<file path="src/rtl/param_register_file_if.sv">
// Bus bundle for param_register_file: write request, read ports, PC alias and status.
// Handshake: writeEnable is a one-cycle request with no backpressure; it only takes effect once ready is high.
interface param_register_file_if #(
    parameter int DATA_W = 32,
    parameter int ADDR_W = 4
);
    logic              writeEnable;
    logic [ADDR_W-1:0] writeDestination;
    logic [DATA_W-1:0] writeData;
    logic [ADDR_W-1:0] readReg1;
    logic [ADDR_W-1:0] readReg2;
    logic [DATA_W-1:0] pcValue;
    logic [DATA_W-1:0] readData1;
    logic [DATA_W-1:0] readData2;
    logic              writeToPC;
    logic [DATA_W-1:0] pcWriteData;
    logic              ready;

    modport master (
        output writeEnable, writeDestination, writeData, readReg1, readReg2, pcValue,
        input  readData1, readData2, writeToPC, pcWriteData, ready
    );

    modport slave (
        input  writeEnable, writeDestination, writeData, readReg1, readReg2, pcValue,
        output readData1, readData2, writeToPC, pcWriteData, ready
    );
endinterface

</file>
<file path="src/rtl/param_register_file.sv">
// Register file with a PC-aliased index, same-cycle write bypass and a post-reset clear sweep.
// Reads return 0 until every register has been zeroed; o_dbg_state is 0 in CLEAR, 1 in RUN.
module param_register_file #(
    parameter int DATA_W    = 32,
    parameter int ADDR_W    = 4,
    parameter int PC_IDX    = 15,
    parameter int PC_OFFSET = 8
) (
    input  logic                 clk,
    input  logic                 reset,
    param_register_file_if.slave bus,
    output logic                 o_dbg_state
);
    localparam int                NREG     = 1 << ADDR_W;
    localparam logic [ADDR_W-1:0] PC_ADDR  = ADDR_W'(PC_IDX);
    localparam logic [ADDR_W-1:0] LAST_IDX = ADDR_W'(NREG - 1);
    localparam logic [DATA_W-1:0] OFFSET   = DATA_W'(PC_OFFSET);

    typedef enum logic {
        ST_CLEAR = 1'b0,
        ST_RUN   = 1'b1
    } state_t;

    state_t            r_state;
    state_t            w_state_next;
    logic [ADDR_W-1:0] r_clear_idx;
    logic [DATA_W-1:0] r_regs [NREG];
    logic              r_write_to_pc;
    logic [DATA_W-1:0] r_pc_write_data;

    logic              w_run;
    logic              w_pc_write;
    logic              w_arr_we;
    logic [ADDR_W-1:0] w_arr_addr;
    logic [DATA_W-1:0] w_arr_data;

    // The clear sweep owns the array write port while in CLEAR, so user writes are dropped.
    always_comb begin
        w_state_next = r_state;
        w_arr_we     = 1'b0;
        w_arr_addr   = r_clear_idx;
        w_arr_data   = '0;
        w_pc_write   = 1'b0;
        case (r_state)
            ST_CLEAR: begin
                w_arr_we = 1'b1;
                if (r_clear_idx == LAST_IDX) begin
                    w_state_next = ST_RUN;
                end
            end
            ST_RUN: begin
                if (bus.writeEnable) begin
                    if (bus.writeDestination == PC_ADDR) begin
                        w_pc_write = 1'b1;
                    end else begin
                        w_arr_we   = 1'b1;
                        w_arr_addr = bus.writeDestination;
                        w_arr_data = bus.writeData;
                    end
                end
            end
            default: w_state_next = ST_CLEAR;
        endcase
    end

    always_ff @(posedge clk or posedge reset) begin
        if (reset) begin
            r_state         <= ST_CLEAR;
            r_clear_idx     <= '0;
            r_write_to_pc   <= 1'b0;
            r_pc_write_data <= '0;
        end else begin
            r_state       <= w_state_next;
            r_write_to_pc <= w_pc_write;
            if (r_state == ST_CLEAR) begin
                r_clear_idx <= r_clear_idx + 1'b1;
            end
            if (w_pc_write) begin
                r_pc_write_data <= bus.writeData;
            end
        end
    end

    // Array has no reset; its contents are hidden behind the CLEAR read gating until swept.
    always_ff @(posedge clk) begin
        if (w_arr_we) begin
            r_regs[w_arr_addr] <= w_arr_data;
        end
    end

    function automatic logic [DATA_W-1:0] read_port(
        input logic [ADDR_W-1:0] idx,
        input logic [DATA_W-1:0] reg_val,
        input logic              we,
        input logic [ADDR_W-1:0] dest,
        input logic [DATA_W-1:0] wdata,
        input logic [DATA_W-1:0] pc
    );
        if (idx == PC_ADDR) begin
            return pc + OFFSET;
        end else if (we && (dest == idx)) begin
            return wdata;
        end
        return reg_val;
    endfunction

    assign w_run = (r_state == ST_RUN);

    assign bus.readData1 = w_run ? read_port(bus.readReg1, r_regs[bus.readReg1], bus.writeEnable,
                                             bus.writeDestination, bus.writeData, bus.pcValue) : '0;
    assign bus.readData2 = w_run ? read_port(bus.readReg2, r_regs[bus.readReg2], bus.writeEnable,
                                             bus.writeDestination, bus.writeData, bus.pcValue) : '0;
    assign bus.writeToPC   = r_write_to_pc;
    assign bus.pcWriteData = r_pc_write_data;
    assign bus.ready       = w_run;
    assign o_dbg_state     = r_state;
endmodule

</file>
<file path="src/flat_wrapper.sv">
// flat-port wrapper written by rule: the top's interface ports become plain ports
module param_register_file_flat 
#(
    parameter int DATA_W    = 32,
    parameter int ADDR_W    = 4,
    parameter int PC_IDX    = 15,
    parameter int PC_OFFSET = 8
)
  (clk, reset, o_dbg_state, bus_writeEnable, bus_writeDestination, bus_writeData, bus_readReg1, bus_readReg2, bus_pcValue, bus_readData1, bus_readData2, bus_writeToPC, bus_pcWriteData, bus_ready);
  param_register_file_if #(.DATA_W(DATA_W), .ADDR_W(ADDR_W)) bus_i ();
  input  logic clk;
  input  logic reset;
  output logic o_dbg_state;
  input wire logic [$bits(bus_i.writeEnable)-1:0] bus_writeEnable;
  input wire logic [$bits(bus_i.writeDestination)-1:0] bus_writeDestination;
  input wire logic [$bits(bus_i.writeData)-1:0] bus_writeData;
  input wire logic [$bits(bus_i.readReg1)-1:0] bus_readReg1;
  input wire logic [$bits(bus_i.readReg2)-1:0] bus_readReg2;
  input wire logic [$bits(bus_i.pcValue)-1:0] bus_pcValue;
  output wire logic [$bits(bus_i.readData1)-1:0] bus_readData1;
  output wire logic [$bits(bus_i.readData2)-1:0] bus_readData2;
  output wire logic [$bits(bus_i.writeToPC)-1:0] bus_writeToPC;
  output wire logic [$bits(bus_i.pcWriteData)-1:0] bus_pcWriteData;
  output wire logic [$bits(bus_i.ready)-1:0] bus_ready;
  assign bus_i.writeEnable = bus_writeEnable;
  assign bus_i.writeDestination = bus_writeDestination;
  assign bus_i.writeData = bus_writeData;
  assign bus_i.readReg1 = bus_readReg1;
  assign bus_i.readReg2 = bus_readReg2;
  assign bus_i.pcValue = bus_pcValue;
  assign bus_readData1 = bus_i.readData1;
  assign bus_readData2 = bus_i.readData2;
  assign bus_writeToPC = bus_i.writeToPC;
  assign bus_pcWriteData = bus_i.pcWriteData;
  assign bus_ready = bus_i.ready;
  param_register_file #(.DATA_W(DATA_W), .ADDR_W(ADDR_W), .PC_IDX(PC_IDX), .PC_OFFSET(PC_OFFSET)) u_core (.clk(clk), .reset(reset), .bus(bus_i), .o_dbg_state(o_dbg_state));
endmodule
</file>
<file path="config.mk">
export PLATFORM = ihp-sg13g2
export DESIGN_NAME = param_register_file_flat
export DESIGN_NICKNAME = d
export VERILOG_FILES = /design/src/rtl/param_register_file_if.sv /design/src/rtl/param_register_file.sv /design/src/flat_wrapper.sv
export SDC_FILE = /design/constraint.sdc
export NUM_CORES = 1
export LEC_CHECK = 0
export BUFFER_PORTS_ARGS = -buffer_cell sg13g2_buf_2
export CAP_MARGIN = 20
export CORE_ASPECT_RATIO = 0.6
export CORE_MARGIN = 22
export CORE_UTILIZATION = 41
export DETAILED_ROUTE_END_ITERATION = 6
export SLEW_MARGIN = 10
export SYNTH_ARGS = -nofsm -noshare
export SYNTH_HDL_FRONTEND = slang
export SYNTH_SLANG_ARGS = --single-unit
</file>
<file path="constraint.sdc">
create_clock -name clk -period 2.95 [get_ports clk]
set_input_delay 0.59 -clock clk [delete_from_list [all_inputs] [get_ports clk]]
set_output_delay 0.59 -clock clk [all_outputs]
set_load 0.03 [all_outputs]
</file>
Yosys cells after proc, flatten, opt, wreduce, memory -nomap -nowiden
Memories as Yosys holds them, arrays and structs flattened.
Cells that the tools add are included.
{"block": "totals", "n_memories": 1, "ram_bits": 512, "input_bits": 79, "elab_cells": 44, "regBits": 38, "out_inout_bits": 99}
{"name": "u_core.r_regs", "words": 16, "width": 32, "read_ports": 2, "rd_clocked_by_memory_dff": 0, "write_ports": 1, "line_no": "param_register_file.sv:27", "text": "logic [DATA_W-1:0] r_regs [NREG];"}
{"block": "classes", "n_eq_ne": 6, "mux": 28, "reduce_logical": 2, "n_addsub": 2, "n_bitwise": 1}
{"cell": "32-bit 2-to-1 mux", "count": 11}
{"cell": "32-bit by 4-bit adder with 32-bit output, second input constant", "count": 1}
{"cell": "4-bit == test, second input constant", "count": 4}
{"cell": "1-bit 2-to-1 mux", "count": 13}
{"cell": "4-bit 2-to-1 mux", "count": 3}
{"cell": "4-bit == test", "count": 2}
{"cell": "4-bit by 1-bit adder with 4-bit output, second input constant", "count": 1}
{"cell": "1-bit logical AND", "count": 2}
{"cell": "1-bit case mux with 2 select lines", "count": 1}
{"cell": "1-bit inverter", "count": 1}

Logic depth before layout (Yosys ltp)
Gate-level depths: netlist of the first run.
{"block": "depth", "ltp_word": 6, "ltp_mapped": 12, "mapped_depth_nobuf": 6}

Least setup slack after synthesis of the first run
OpenSTA, ideal clock, no wires.
{"block": "synth_timing", "path_kind": "input port to output port", "startpoint": "input port bus_readReg2[2]", "endpoint": "output port bus_readData2[23]", "required_time_ns": 2.360, "path_buffers": 3, "path_slack_ns": 0.471, "arrival_time_ns": 1.889, "cell_stages": 8, "path_cell_list": "buf_4 -> buf_4 -> buf_2 -> mux4_1 -> nand2b_1 -> o21ai_1 -> or3_1 -> a221oi_1"}
{"block": "synth_via", "elab_chain_len": 6, "elab_cells_between_ends": 9, "classes_between": "eq/ne (2); mux (5); reduce/logical (1); memory (1)"}
{"item": "start: declaration", "line_no": "flat_wrapper.sv:18", "text": "input wire logic [$bits(bus_i.readReg2)-1:0] bus_readReg2;"}
{"item": "4-bit == test", "line_no": "param_register_file.sv:101", "text": "end else if (we && (dest == idx)) begin"}
{"item": "1-bit logical AND", "line_no": "param_register_file.sv:101"}
{"item": "1-bit 2-to-1 mux", "line_no": "param_register_file.sv:101"}
{"item": "1-bit 2-to-1 mux", "line_no": "param_register_file.sv:99", "text": "if (idx == PC_ADDR) begin"}
{"item": "32-bit 2-to-1 mux (*)", "line_no": "param_register_file.sv:104", "text": "return reg_val;"}
{"item": "32-bit 2-to-1 mux (*)", "line_no": "param_register_file.sv:111", "text": "assign bus.readData2 = w_run ? read_port(bus.readReg2, r_regs[bus.readReg2], bus.writeEnable,"}
{"item": "end: declaration", "line_no": "flat_wrapper.sv:21", "text": "output wire logic [$bits(bus_i.readData2)-1:0] bus_readData2;"}
Every way passes the cells marked *; elsewhere a longest branch is shown, timed or not.

Final worst setup path of the first run
{"block": "layout_timing", "startpoint": "input port bus_readReg2[2]", "endpoint": "output port bus_readData2[28]"}
Same word-level chain as after synthesis.

==> impl_metrics.xml, run 1 <==
<?xml version="1.0" encoding="UTF-8"?>
<metrics>
  <group name="sta">
    <metric name="fin_hold_ws" unit="ps">274</metric>
    <metric name="timing.final.crit_share" unit="">0.970</metric>
    <metric name="fanout_violations" unit="">1</metric>
    <metric name="worst_max_slew_pin_slew" unit="ps">874</metric>
    <metric name="final-max-slew-violation-count" unit="">0</metric>
    <metric name="setup-tns-final" unit="ps">0</metric>
    <metric name="clock_skew" unit="ps">11.4</metric>
    <metric name="timing.slew.headroom" unit="">0.651</metric>
    <metric name="finalSetupViolations" unit="">0</metric>
    <metric name="fmax" unit="MHz">349</metric>
    <metric name="final.setup.worst_slack" unit="ps">87.6</metric>
    <metric name="grt_setup_unrepaired" unit="">no</metric>
    <metric name="hold_violations" unit="">0</metric>
    <metric name="timing.final.crit_period" unit="ps">2860</metric>
  </group>
  <group name="synthesis">
    <metric name="dominantRegCellSynth" unit="">dfrbpq_1</metric>
    <metric name="syn_area_per_cell" unit="um^2">20.6</metric>
    <metric name="yosys_synthesis_warning_count" unit="">1</metric>
    <metric name="synth_area" unit="mm^2">0.0566</metric>
    <metric name="synth.most_common_cell" unit="">dfrbpq_1</metric>
    <metric name="yosysTopAreaCell" unit="">dfrbpq_1</metric>
    <metric name="synth_top_cells_by_count" unit="">dfrbpq_1 (544), o21ai_1 (379), nand2_1 (351)</metric>
    <metric name="syn_inst" unit="">2740</metric>
    <metric name="synth_cell_types" unit="">36</metric>
    <metric name="synth.ff_latch_count" unit="">544</metric>
    <metric name="register_area_share_after_synthesis" unit="">0.471</metric>
    <metric name="yosys-top-cells-area" unit="">dfrbpq_1 (47%), mux4_1 (15%), mux2_1 (11%)</metric>
    <metric name="netlist.area_leader.share" unit="">0.471</metric>
  </group>
  <group name="die">
    <metric name="fp-row-count" unit="">75</metric>
    <metric name="chipHeight" unit="um">332</metric>
    <metric name="floorplan.die.width" unit="um">523</metric>
    <metric name="initial_utilization" unit="">0.416</metric>
    <metric name="io_pins" unit="">178</metric>
    <metric name="tapCellCount" unit="">0</metric>
    <metric name="placeableCoreArea" unit="mm^2">0.136</metric>
    <metric name="die_area" unit="mm^2">0.174</metric>
  </group>
  <group name="worst_setup_path">
    <metric name="crit_path_max_incr_delay" unit="ps">250</metric>
    <metric name="regToRegSetupSlack" unit="ps">410</metric>
    <metric name="critPathBufInv" unit="">6</metric>
    <metric name="critical-path-top-delay-family" unit="">buffers and inverters</metric>
    <metric name="critical_path.most_common_cell" unit="">buf_1</metric>
    <metric name="category_of_the_worst_setup_path_capture_point" unit="">output port</metric>
    <metric name="timing.critical_path.slowest_stage_cell" unit="">a221oi_1</metric>
    <metric name="crit_path_start_kind" unit="">input pin</metric>
    <metric name="required" unit="ps">2360</metric>
    <metric name="crit_path_max_fanout" unit="">8</metric>
    <metric name="critPathArrivalTime" unit="ps">2270</metric>
    <metric name="setup.worst_path.class" unit="">input pin to output port</metric>
    <metric name="cp_cell_sequence" unit="">buf_2 &gt; buf_4 &gt; buf_1 &gt; nand2_1 &gt; nor2_1 &gt; buf_1 &gt; buf_1 &gt; a21oi_1 &gt; a221oi_1 &gt; buf_2</metric>
  </group>
  <group name="global_route">
    <metric name="grt_start_max_net_pins" unit="">17</metric>
    <metric name="grt_use_total" unit="">0.108</metric>
    <metric name="antenna_found_initial" unit="">0</metric>
    <metric name="use_metal3" unit="">0.214</metric>
    <metric name="top_usage_layer" unit="">Metal3</metric>
    <metric name="global_route_wire_length_before_repair" unit="mm">209</metric>
    <metric name="grt-ovfl-total" unit="">0</metric>
    <metric name="global_route.usage.metal4" unit="">0.00202</metric>
    <metric name="globalRoutemetal2Util" unit="">0.213</metric>
    <metric name="grt_pass1_vias" unit="">24391</metric>
  </group>
  <group name="pwr">
    <metric name="power.total" unit="mW">21.9</metric>
    <metric name="clock_power_share" unit="">0.330</metric>
    <metric name="pwr_density_cell" unit="mW/mm^2">331</metric>
    <metric name="power_frac_seq" unit="">0.539</metric>
    <metric name="vdd.ir_drop.worst" unit="mV">6.26</metric>
    <metric name="p_comb_frac" unit="">0.131</metric>
    <metric name="switchingPower" unit="mW">4.40</metric>
    <metric name="power.share.switching" unit="">0.201</metric>
    <metric name="intPower" unit="mW">17.5</metric>
    <metric name="power.static_leakage" unit="nW">4800</metric>
  </group>
  <group name="layout">
    <metric name="fin_nets" unit="">3625</metric>
    <metric name="number_of_fill_cells_in_the_layout" unit="">7458</metric>
    <metric name="stdcell_area" unit="mm^2">0.0662</metric>
    <metric name="drive_gt1_frac" unit="">0.115</metric>
    <metric name="syn2layout_area_growth" unit="%">17.0</metric>
    <metric name="antenna_cells" unit="">0</metric>
  </group>
  <group name="cts">
    <metric name="clock_tree.buffer_depth" unit="">3</metric>
    <metric name="cts_inserted_buffers" unit="">85</metric>
    <metric name="clkTransAtPathRegs" unit="ps">30</metric>
    <metric name="cts_root_buf" unit="">buf_16</metric>
    <metric name="clk-insertion-delay-late" unit="ps">330</metric>
    <metric name="cts_tree" unit="">done</metric>
    <metric name="cts_num_sinks" unit="">544</metric>
    <metric name="postCtsHoldBufs" unit="">0</metric>
    <metric name="htree_num_levels" unit="">4</metric>
  </group>
  <group name="drt">
    <metric name="dr.first_iter.drc_count" unit="">1466</metric>
    <metric name="wl_per_cell" unit="um">42.0</metric>
    <metric name="drt-pass1-iter-count" unit="">5</metric>
    <metric name="ant_nets" unit="">0</metric>
    <metric name="vias" unit="">23471</metric>
    <metric name="route.detailed.vias_per_inst" unit="">6.60</metric>
    <metric name="post-route-drc-count" unit="">0</metric>
    <metric name="totalWireLength" unit="mm">149</metric>
  </group>
  <group name="placement">
    <metric name="io_buffer_count" unit="">177</metric>
    <metric name="placed_cell_area" unit="mm^2">0.0617</metric>
    <metric name="gp_congestion" unit="">0.531</metric>
    <metric name="dpl.hpwl" unit="mm">118</metric>
    <metric name="place_worst_setup_slack" unit="ps">39.9</metric>
  </group>
  <group name="flow_run">
    <metric name="max_cap_viol_count" unit="">0</metric>
  </group>
  <group name="outcome">
    <metric name="failed_checks" unit="">max-fanout violations</metric>
    <metric name="outcome" unit="">finished with violations</metric>
  </group>
  <group name="min_path">
    <metric name="holdCritPathClass" unit="">flip-flop to flip-flop</metric>
  </group>
</metrics>
==> worst register-to-register path: stages (launching register included) <==
cell      delay, ps
dfrbpq_1        220
buf_1           210
nand2_1         210
nand2b_2        220
a21oi_1         200
nor2b_1         740
buf_4           340
buf_8           130
mux2_1          160
==> cell usage in the layout, fill, tap and decap left out, drive strengths merged, types with 6 or more instances in the layout <==
| master | Yosys | routed |
|---|---|---|
| tiehi | 1 | 506 |
| mux4 | 226 | 226 |
| nand2 | 351 | 351 |
| nand4 | 20 | 20 |
| xor2 | 18 | 18 |
| nor2b | 21 | 21 |
| or3 | 18 | 18 |
| mux2 | 349 | 349 |
| a22oi | 20 | 20 |
| buf | 358 | 669 |
| xnor2 | 21 | 21 |
| a221oi | 46 | 46 |
| a21oi | 62 | 62 |
| nand2b | 58 | 58 |
| nor2 | 56 | 56 |
| o21ai | 379 | 379 |
| a21o | 9 | 9 |
| dfrbpq | 544 | 544 |
| nand3 | 43 | 43 |
| and3 | 6 | 6 |
| nor3 | 15 | 15 |
| inv | 20 | 20 |
| or2 | 17 | 17 |
| and2 | 70 | 70 |
| nor4 | 7 | 7 |
==> final timing paths <==
path | start | endpoint | depth (start not counted)
worst max-delay path | bus_readReg2[2] | bus_readData2[28] | 10
worst min-delay path | u_core.r_regs[15][24]$_DFFE_PP_ | u_core.r_regs[15][24]$_DFFE_PP_ | 1
worst max register to register | u_core.bus.ready$_DFF_PP0_ | u_core.r_regs[12][27]$_DFFE_PP_ | 8
worst min register to register | u_core.r_regs[15][24]$_DFFE_PP_ | u_core.r_regs[15][24]$_DFFE_PP_ | 1
max in group asynchronous | reset | u_core.bus.pcWriteData[14]$_DFFE_PP0P_ | 5
min in group asynchronous | reset | u_core.bus.pcWriteData[15]$_DFFE_PP0P_ | 2
==> layer usage <==
layer	wire length [um]	up-vias
Metal1	-	11605
Metal2	63800	11191
Metal3	80100	628
Metal4	4480	47
Metal5	1030	-
==> what timing repair did <==
action / in CTS / in global routing
setup buffers: 0 / 2
setup endpoints to repair: 0 / 17
gates resized for setup: 0 / 3
==> layout make-up <==
| cell class | count | area (um^2) | area share |
|---|---|---|---|
| tie cells | 506 | 3670 | 0.0555 |
| inverters | 20 | 109 | 0.00165 |
| flip-flops and latches | 544 | 26600 | 0.403 |
| multi-input cells | 1817 | 26200 | 0.396 |
| clock buffers | 97 | 4400 | 0.0665 |
| repair buffers | 572 | 5130 | 0.0775 |
==> registers in the layout (all words and copies together), names as in the netlist <==
| name | cells |
|---|---|
| u_core.bus.pcWriteData | 32 |
| u_core.r_regs | 506 |
| u_core.bus.ready | 1 |
| u_core.r_clear_idx | 4 |
| u_core.bus.writeToPC | 1 |
==> metrics by stage <==
| stage | util | std cells |
|---|---|---|
| final | 0.487 | 3556 |
| after CTS | 0.487 | 3554 |
| after floorplan | - | 3245 |
| after global routing | 0.487 | 3556 |
| after global placement | 0.454 | 3456 |
| after detailed placement | 0.455 | 3457 |
==> power by group through the flow <==
stage | clock network, mW | registers [mW] | logic, mW
floorplan | 0 | 11.7 | 1.98
global placement | 0 | 11.8 | 2.80
detailed placement | 0 | 11.8 | 2.82
CTS | 7.19 | 11.8 | 2.84
global route | 7.48 | 11.9 | 3.06
finish | 7.21 | 11.8 | 2.88
==> cells by family after synthesis <==
family	Yosys count	share of synthesized area
simple gates	687	0.100
mux	575	0.264
flops	544	0.471
compound gates	516	0.0885
buf+inv	378	0.0654
xor+xnor	39	0.0100
other cells	1	0.000128
Power figures use the tool's default switching activity.
==> run 2, diff against run 1 <==
clock period = 2.9 ns   (was 2.95 ns; I/O delays follow)
==> run 2 against run 1 <==
  * The flow still finishes with violations (max-fanout violations)
  * Worst setup slack got worse by 54 ps
  * Via count down 0.17%
  * Power rose by 1.7%
  * Sequential power is essentially flat
  * Sequential share of layout area fell by 0.20 points
  * Global-route usage is essentially flat
  * Register-to-register slack improved by 190 ps
  * Clock-buffer cell count unchanged
  * First-iteration DRC count increased by 0.89%
  * Utilization up 0.24 points
  * Highest routed layer unchanged
==> impl_metrics.xml, run 2 (synthesis results as in run 1) <==
<?xml version="1.0" encoding="UTF-8"?>
<metrics>
  <group name="sta">
    <metric name="fanout_violations" unit="">1</metric>
    <metric name="worst_max_slew_pin_slew" unit="ps">658</metric>
    <metric name="timing.slew.headroom" unit="">0.738</metric>
    <metric name="finalSetupViolations" unit="">0</metric>
    <metric name="timing.final.crit_share" unit="">0.988</metric>
    <metric name="hold_violations" unit="">0</metric>
    <metric name="clock_skew" unit="ps">11.1</metric>
    <metric name="setup-tns-final" unit="ps">0</metric>
    <metric name="timing.final.crit_period" unit="ps">2870</metric>
    <metric name="fin_hold_ws" unit="ps">273</metric>
    <metric name="fmax" unit="MHz">349</metric>
    <metric name="final-max-slew-violation-count" unit="">0</metric>
    <metric name="final.setup.worst_slack" unit="ps">33.6</metric>
    <metric name="grt_setup_unrepaired" unit="">no</metric>
  </group>
  <group name="worst_setup_path">
    <metric name="crit-reg2reg-launch" unit="">u_core.bus.ready$_DFF_PP0_</metric>
    <metric name="crit_path_max_fanout" unit="">8</metric>
    <metric name="required" unit="ps">2320</metric>
    <metric name="timing.critical_path.slowest_stage_cell" unit="">nor2_1</metric>
    <metric name="critical_path.most_common_cell" unit="">buf_2</metric>
    <metric name="crit_path_max_incr_delay" unit="ps">420</metric>
    <metric name="cp_cell_sequence" unit="">buf_2 &gt; buf_4 &gt; inv_1 &gt; nor3_1 &gt; buf_1 &gt; buf_2 &gt; nor2_1 &gt; a221oi_1 &gt; nor2_1 &gt; buf_2</metric>
    <metric name="critPathArrivalTime" unit="ps">2290</metric>
    <metric name="worst_r2r_endpoint" unit="">u_core.r_regs[14][3]$_DFFE_PP_</metric>
    <metric name="critical-path-top-delay-family" unit="">buffers and inverters</metric>
    <metric name="crit_path_start_kind" unit="">input pin</metric>
    <metric name="setup.worst_path.class" unit="">input pin to output port</metric>
    <metric name="regToRegSetupSlack" unit="ps">600</metric>
    <metric name="reg2reg_depth" unit="">8</metric>
    <metric name="critPathBufInv" unit="">6</metric>
    <metric name="category_of_the_worst_setup_path_capture_point" unit="">output port</metric>
  </group>
  <group name="pwr">
    <metric name="intPower" unit="mW">17.8</metric>
    <metric name="power.total" unit="mW">22.3</metric>
    <metric name="pwr_density_cell" unit="mW/mm^2">335</metric>
    <metric name="power.static_leakage" unit="nW">4770</metric>
    <metric name="clock_power_share" unit="">0.329</metric>
    <metric name="p_comb_frac" unit="">0.133</metric>
    <metric name="power.share.switching" unit="">0.200</metric>
    <metric name="power_frac_seq" unit="">0.539</metric>
    <metric name="switchingPower" unit="mW">4.46</metric>
    <metric name="vdd.ir_drop.worst" unit="mV">7.72</metric>
  </group>
  <group name="min_path">
    <metric name="timing.hold.worst_path_depth" unit="">1</metric>
    <metric name="worstHoldStart" unit="">u_core.r_regs[15][14]$_DFFE_PP_</metric>
    <metric name="holdCritPathClass" unit="">flip-flop to flip-flop</metric>
    <metric name="min_to" unit="">u_core.r_regs[15][14]$_DFFE_PP_</metric>
  </group>
  <group name="flow_run">
    <metric name="max_cap_viol_count" unit="">0</metric>
  </group>
  <group name="drt">
    <metric name="ant_nets" unit="">0</metric>
    <metric name="dr.first_iter.drc_count" unit="">1479</metric>
    <metric name="route.detailed.vias_per_inst" unit="">6.57</metric>
    <metric name="wirelength_metal2" unit="mm">64.4</metric>
    <metric name="post-route-drc-count" unit="">0</metric>
    <metric name="drt-pass1-iter-count" unit="">5</metric>
    <metric name="route.metal3.wl" unit="mm">78.8</metric>
    <metric name="totalWireLength" unit="mm">149</metric>
    <metric name="vias" unit="">23431</metric>
    <metric name="wl_per_cell" unit="um">41.8</metric>
    <metric name="wl_metal4" unit="mm">4.71</metric>
  </group>
  <group name="placement">
    <metric name="placed_cell_area" unit="mm^2">0.0621</metric>
    <metric name="io_buffer_count" unit="">177</metric>
    <metric name="dpl.hpwl" unit="mm">118</metric>
    <metric name="place_worst_setup_slack" unit="ps">109</metric>
    <metric name="placed_cells" unit="">3470</metric>
    <metric name="gp_congestion" unit="">0.550</metric>
  </group>
  <group name="die">
    <metric name="floorplan.die.width" unit="um">523</metric>
    <metric name="tapCellCount" unit="">0</metric>
    <metric name="chipHeight" unit="um">332</metric>
    <metric name="die_area" unit="mm^2">0.174</metric>
    <metric name="fp-row-count" unit="">75</metric>
    <metric name="io_pins" unit="">178</metric>
    <metric name="placeableCoreArea" unit="mm^2">0.136</metric>
    <metric name="initial_utilization" unit="">0.416</metric>
  </group>
  <group name="layout">
    <metric name="number_of_fill_cells_in_the_layout" unit="">7520</metric>
    <metric name="multi_input_gate_area_in_the_final_layout" unit="mm^2">0.0262</metric>
    <metric name="drive_gt1_frac" unit="">0.123</metric>
    <metric name="mostFrequentLayoutCell" unit="">dfrbpq_1</metric>
    <metric name="utilization" unit="">0.490</metric>
    <metric name="register_area" unit="mm^2">0.0266</metric>
    <metric name="antenna_cells" unit="">0</metric>
    <metric name="stdcell_area" unit="mm^2">0.0665</metric>
    <metric name="syn2layout_area_growth" unit="%">17.6</metric>
    <metric name="largest_register_ffs" unit="">506</metric>
    <metric name="mostFrequentLayoutCells" unit="">dfrbpq_1 (544), tiehi (506), o21ai_1 (379)</metric>
    <metric name="largest-register" unit="">u_core.r_regs</metric>
    <metric name="final_non_filler_cells" unit="">3567</metric>
    <metric name="fin_nets" unit="">3636</metric>
  </group>
  <group name="global_route">
    <metric name="grt-ovfl-total" unit="">0</metric>
    <metric name="grt_pass1_vias" unit="">24052</metric>
    <metric name="antenna_found_initial" unit="">0</metric>
    <metric name="global_route_wire_length_before_repair" unit="mm">208</metric>
    <metric name="grt_use_total" unit="">0.108</metric>
    <metric name="grt_start_max_net_pins" unit="">17</metric>
  </group>
  <group name="cts">
    <metric name="cts_tree" unit="">done</metric>
    <metric name="cts_root_buf" unit="">buf_16</metric>
    <metric name="clk-insertion-delay-late" unit="ps">330</metric>
    <metric name="postCtsSetupRepairBufs" unit="">0</metric>
    <metric name="cts_num_sinks" unit="">544</metric>
    <metric name="clock_tree.buffer_depth" unit="">3</metric>
    <metric name="clkTransAtPathRegs" unit="ps">30</metric>
    <metric name="postCtsHoldBufs" unit="">0</metric>
    <metric name="cts_inserted_buffers" unit="">85</metric>
    <metric name="htree_num_levels" unit="">4</metric>
    <metric name="cts_resized" unit="">0</metric>
  </group>
  <group name="outcome">
    <metric name="failed_checks" unit="">max-fanout violations</metric>
    <metric name="outcome" unit="">finished with violations</metric>
  </group>
</metrics>
-- run 2: changes by cell type in the layout (fill, tap and decap cells not counted) --
cell    previous run  this run
buf_1            265       246
buf_4             18        33
buf_2            267       275
buf_8             22        28
buf_16            97        98
nor4_1             5         6
nor4_2             2         1
-- run 2: layout make-up --
cell class,instances,share of cell area
repair buffers,583,0.0822
clock buffers,97,0.0662
tie cells,506,0.0552
inverters,20,0.00164
flip-flops and latches,544,0.401
multi-input cells,1817,0.394
-- run 2: metal layers --
metal	part of all wire	vias up	track usage
Metal5	0.0080	-	0.00231
Metal4	0.032	62	0.00159
Metal3	0.53	713	0.209
Metal2	0.43	11033	0.216
Metal1	-	11623	-
-- run 2: worst max-delay path by stage --
| stage | from | to | slack (ps) | depth (start not counted) |
|---|---|---|---|---|
| 6_report | bus_readReg1[0] | bus_readData1[15] | 30 | 10 |
| 2_1_floorplan | bus_readReg2[2] | bus_readData2[23] | 440 | 8 |
| 4_1_cts | bus_readReg1[0] | bus_readData1[20] | 110 | 10 |
| 5_1_grt | bus_readReg1[0] | bus_readData1[20] | 6 | 10 |
| 3_3_place_gp | bus_readReg1[0] | bus_readData1[20] | 130 | 10 |
| 3_5_place_dp | bus_readReg1[0] | bus_readData1[20] | 110 | 10 |
-- run 2: worst reg2reg max path, stage delays in order (launching register included) --
cell and delay [ps]:
dfrbpq_1 260, nand2_1 170, nand2b_2 250, buf_1 140, a21oi_1 210, nand2b_1 550
buf_2 260, buf_1 200, o21ai_1 130
-- run 2: power groups by stage --
stage | Combinational (mW) | Clock (mW) | Sequential [mW]
3_3_place_gp | 2.86 | 0 | 12.0
5_1_grt | 3.13 | 7.58 | 12.1
3_5_place_dp | 2.89 | 0 | 12.0
4_1_cts | 2.91 | 7.30 | 12.0
6_report | 2.95 | 7.32 | 12.0
2_1_floorplan | 2.02 | 0 | 11.9
==> run 3, diff against run 2 <==
CORE_ASPECT_RATIO = 2   (was 0.6)
CORE_UTILIZATION = 50   (was 41)
GPL_ROUTABILITY_DRIVEN = 0   (was default)
PLACE_DENSITY = 0.69   (was default)
==> run 3 against run 2 <==
  * The flow still finishes with violations (max-fanout violations)
  * Clock skew up 7.4 ps
  * Wire length down 2.4%
  * Sequential share of layout area about the same
  * Largest cell class unchanged
  * Highest routed layer unchanged
==> impl_metrics.xml, run 3 (synthesis results as in run 1) <==
<?xml version="1.0" encoding="UTF-8"?>
<metrics>
  <group name="layout">
    <metric name="mostFrequentLayoutCells" unit="">dfrbpq_1 (544), tiehi (506), o21ai_1 (379)</metric>
    <metric name="number_of_fill_cells_in_the_layout" unit="">5644</metric>
    <metric name="drive_gt1_frac" unit="">0.117</metric>
    <metric name="mostFrequentLayoutCell" unit="">dfrbpq_1</metric>
    <metric name="fin_nets" unit="">3631</metric>
    <metric name="largest_register_ffs" unit="">506</metric>
    <metric name="utilization" unit="">0.592</metric>
    <metric name="antenna_cells" unit="">0</metric>
    <metric name="largest-register" unit="">u_core.r_regs</metric>
    <metric name="syn2layout_area_growth" unit="%">17.6</metric>
  </group>
  <group name="sta">
    <metric name="final.setup.worst_slack" unit="ps">115</metric>
    <metric name="grt_setup_unrepaired" unit="">no</metric>
    <metric name="timing.slew.headroom" unit="">0.823</metric>
    <metric name="hold_violations" unit="">0</metric>
    <metric name="fanout_violations" unit="">1</metric>
    <metric name="fmax" unit="MHz">359</metric>
    <metric name="worst_max_slew_pin_slew" unit="ps">444</metric>
    <metric name="final-max-slew-violation-count" unit="">0</metric>
    <metric name="clock_skew" unit="ps">18.4</metric>
    <metric name="timing.final.crit_share" unit="">0.960</metric>
    <metric name="finalSetupViolations" unit="">0</metric>
    <metric name="timing.final.crit_period" unit="ps">2790</metric>
  </group>
  <group name="worst_setup_path">
    <metric name="crit_path_max_incr_delay" unit="ps">220</metric>
    <metric name="category_of_the_worst_setup_path_capture_point" unit="">output port</metric>
    <metric name="setup.worst_path.class" unit="">input pin to output port</metric>
    <metric name="cp.depth" unit="">10</metric>
    <metric name="worst_r2r_endpoint" unit="">u_core.r_regs[2][22]$_DFFE_PP_</metric>
    <metric name="regToRegSetupSlack" unit="ps">760</metric>
    <metric name="critical_path.most_common_cell" unit="">buf_2</metric>
    <metric name="timing.critical_path.slowest_stage_cell" unit="">buf_1</metric>
    <metric name="crit_path_max_fanout" unit="">8</metric>
    <metric name="critPathBufInv" unit="">5</metric>
    <metric name="critical-path-top-delay-family" unit="">buffers and inverters</metric>
    <metric name="critPathArrivalTime" unit="ps">2210</metric>
    <metric name="cp_cell_sequence" unit="">buf_2 &gt; buf_2 &gt; xnor2_1 &gt; nand3_1 &gt; nor2_1 &gt; buf_2 &gt; buf_1 &gt; a21oi_1 &gt; a221oi_1 &gt; buf_2</metric>
    <metric name="crit-reg2reg-launch" unit="">u_core.bus.ready$_DFF_PP0_</metric>
    <metric name="reg2reg_depth" unit="">9</metric>
    <metric name="required" unit="ps">2320</metric>
    <metric name="crit_path_start_kind" unit="">input pin</metric>
  </group>
  <group name="global_route">
    <metric name="grt_start_max_net_pins" unit="">17</metric>
    <metric name="globalRoutemetal2Util" unit="">0.340</metric>
    <metric name="use_metal3" unit="">0.174</metric>
    <metric name="global_route_wire_length_before_repair" unit="mm">208</metric>
    <metric name="top_usage_layer" unit="">Metal2</metric>
    <metric name="grt_pass1_vias" unit="">24407</metric>
    <metric name="global_route.usage.metal4" unit="">0.0134</metric>
    <metric name="grt-ovfl-total" unit="">0</metric>
    <metric name="antenna_found_initial" unit="">0</metric>
    <metric name="grt_use_total" unit="">0.127</metric>
  </group>
  <group name="flow_run">
    <metric name="max_cap_viol_count" unit="">0</metric>
  </group>
  <group name="placement">
    <metric name="dpl.hpwl" unit="mm">116</metric>
    <metric name="place_worst_setup_slack" unit="ps">1.89</metric>
    <metric name="io_buffer_count" unit="">177</metric>
  </group>
  <group name="drt">
    <metric name="ant_nets" unit="">0</metric>
    <metric name="drt-pass1-iter-count" unit="">5</metric>
    <metric name="vias" unit="">25298</metric>
    <metric name="wl_per_cell" unit="um">40.8</metric>
    <metric name="post-route-drc-count" unit="">0</metric>
    <metric name="route.detailed.vias_per_inst" unit="">7.10</metric>
    <metric name="dr.first_iter.drc_count" unit="">2012</metric>
    <metric name="totalWireLength" unit="mm">145</metric>
  </group>
  <group name="min_path">
    <metric name="min_to" unit="">u_core.r_regs[15][17]$_DFFE_PP_</metric>
    <metric name="timing.hold.worst_path_depth" unit="">1</metric>
    <metric name="holdCritPathClass" unit="">flip-flop to flip-flop</metric>
    <metric name="worstHoldStart" unit="">u_core.r_regs[15][17]$_DFFE_PP_</metric>
  </group>
  <group name="cts">
    <metric name="clock_tree.buffer_depth" unit="">3</metric>
    <metric name="postCtsHoldBufs" unit="">0</metric>
    <metric name="cts_tree" unit="">done</metric>
    <metric name="cts_inserted_buffers" unit="">85</metric>
    <metric name="cts_root_buf" unit="">buf_16</metric>
    <metric name="clk-insertion-delay-late" unit="ps">340</metric>
    <metric name="clkTransAtPathRegs" unit="ps">20</metric>
    <metric name="cts_num_sinks" unit="">544</metric>
    <metric name="htree_num_levels" unit="">4</metric>
  </group>
  <group name="die">
    <metric name="placeableCoreArea" unit="mm^2">0.112</metric>
    <metric name="fp-row-count" unit="">125</metric>
    <metric name="io_pins" unit="">178</metric>
    <metric name="floorplan.die.width" unit="um">282</metric>
    <metric name="chipHeight" unit="um">520</metric>
    <metric name="initial_utilization" unit="">0.504</metric>
    <metric name="tapCellCount" unit="">0</metric>
    <metric name="die_area" unit="mm^2">0.146</metric>
  </group>
  <group name="outcome">
    <metric name="outcome" unit="">finished with violations</metric>
    <metric name="failed_checks" unit="">max-fanout violations</metric>
  </group>
  <group name="pwr">
    <metric name="power.static_leakage" unit="nW">3300</metric>
    <metric name="pwr_density_cell" unit="mW/mm^2">334</metric>
    <metric name="vdd.ir_drop.worst" unit="mV">7.44</metric>
  </group>
</metrics>
## run 3: cell count changes in the layout (fill, tap and decap cells not counted)
cell,before,now
buf_2,275,246
buf_1,246,264
buf_8,28,37
buf_4,33,31
buf_16,98,97
nand2_1,351,350
nand2_2,0,1
## run 3: worst reg2reg max path, stage by stage (launching register included)
cell and delay [ps]:
dfrbpq_1 260, nand2_1 150, buf_1 160, nor2_2 120, inv_1 50, o21ai_1 190
nor2b_1 260, buf_1 270, buf_1 310, mux2_1 230
## run 3: layout make-up
class                   count  area [um^2]  share of cell area
flip-flops and latches    544        26600               0.401
inverters                  20          109             0.00164
tie cells                 506         3670              0.0552
multi-input cells        1817        26200               0.394
repair buffers            578         5470              0.0823
clock buffers              97         4400              0.0662
## run 3: worst max-delay path by stage
stage	from	end	slack, ps
after detailed placement	bus_pcValue[3]	bus_readData2[15]	2
after global routing	bus_readReg1[2]	bus_readData1[0]	10
after CTS	bus_pcValue[3]	bus_readData2[15]	4
after floorplan	bus_readReg2[2]	bus_readData2[23]	440
after global placement	bus_pcValue[3]	bus_readData2[15]	-0.2
final	bus_readReg2[1]	bus_readData2[28]	110
## run 3: metal layers
layer   routed length, um  up-vias
Metal1                  -    11657
Metal2              76500    12274
Metal3              56600     1355
Metal4              12200       12
Metal5                 95        -
## run 3: stage by stage
stage          hold WS [ps]  cells  total power, mW  instance area, um^2  setup TNS (ps)
2_1_floorplan           254   3245             13.9                60200               0
3_3_place_gp            264   3462             14.8                62000          -0.165
3_5_place_dp            265   3462             14.9                62000               0
4_1_cts                 272   3559             22.2                66400               0
5_1_grt                 276   3562             22.7                66500               0
6_report                269   3562             22.2                66500               0
## run 3: where the power goes
group / total [mW] / switching [mW] / internal, mW
Combinational: 2.95 / 1.49 / 1.46
Sequential: 12.0 / 0.503 / 11.5
Clock: 7.29 / 2.43 / 4.85
## run 3: what timing repair did
item | CTS | global route
setup endpoints to repair | 1 | 11
resized for setup | 0 | 4
setup buffers | 0 | 3
pin swaps | 1 | 2
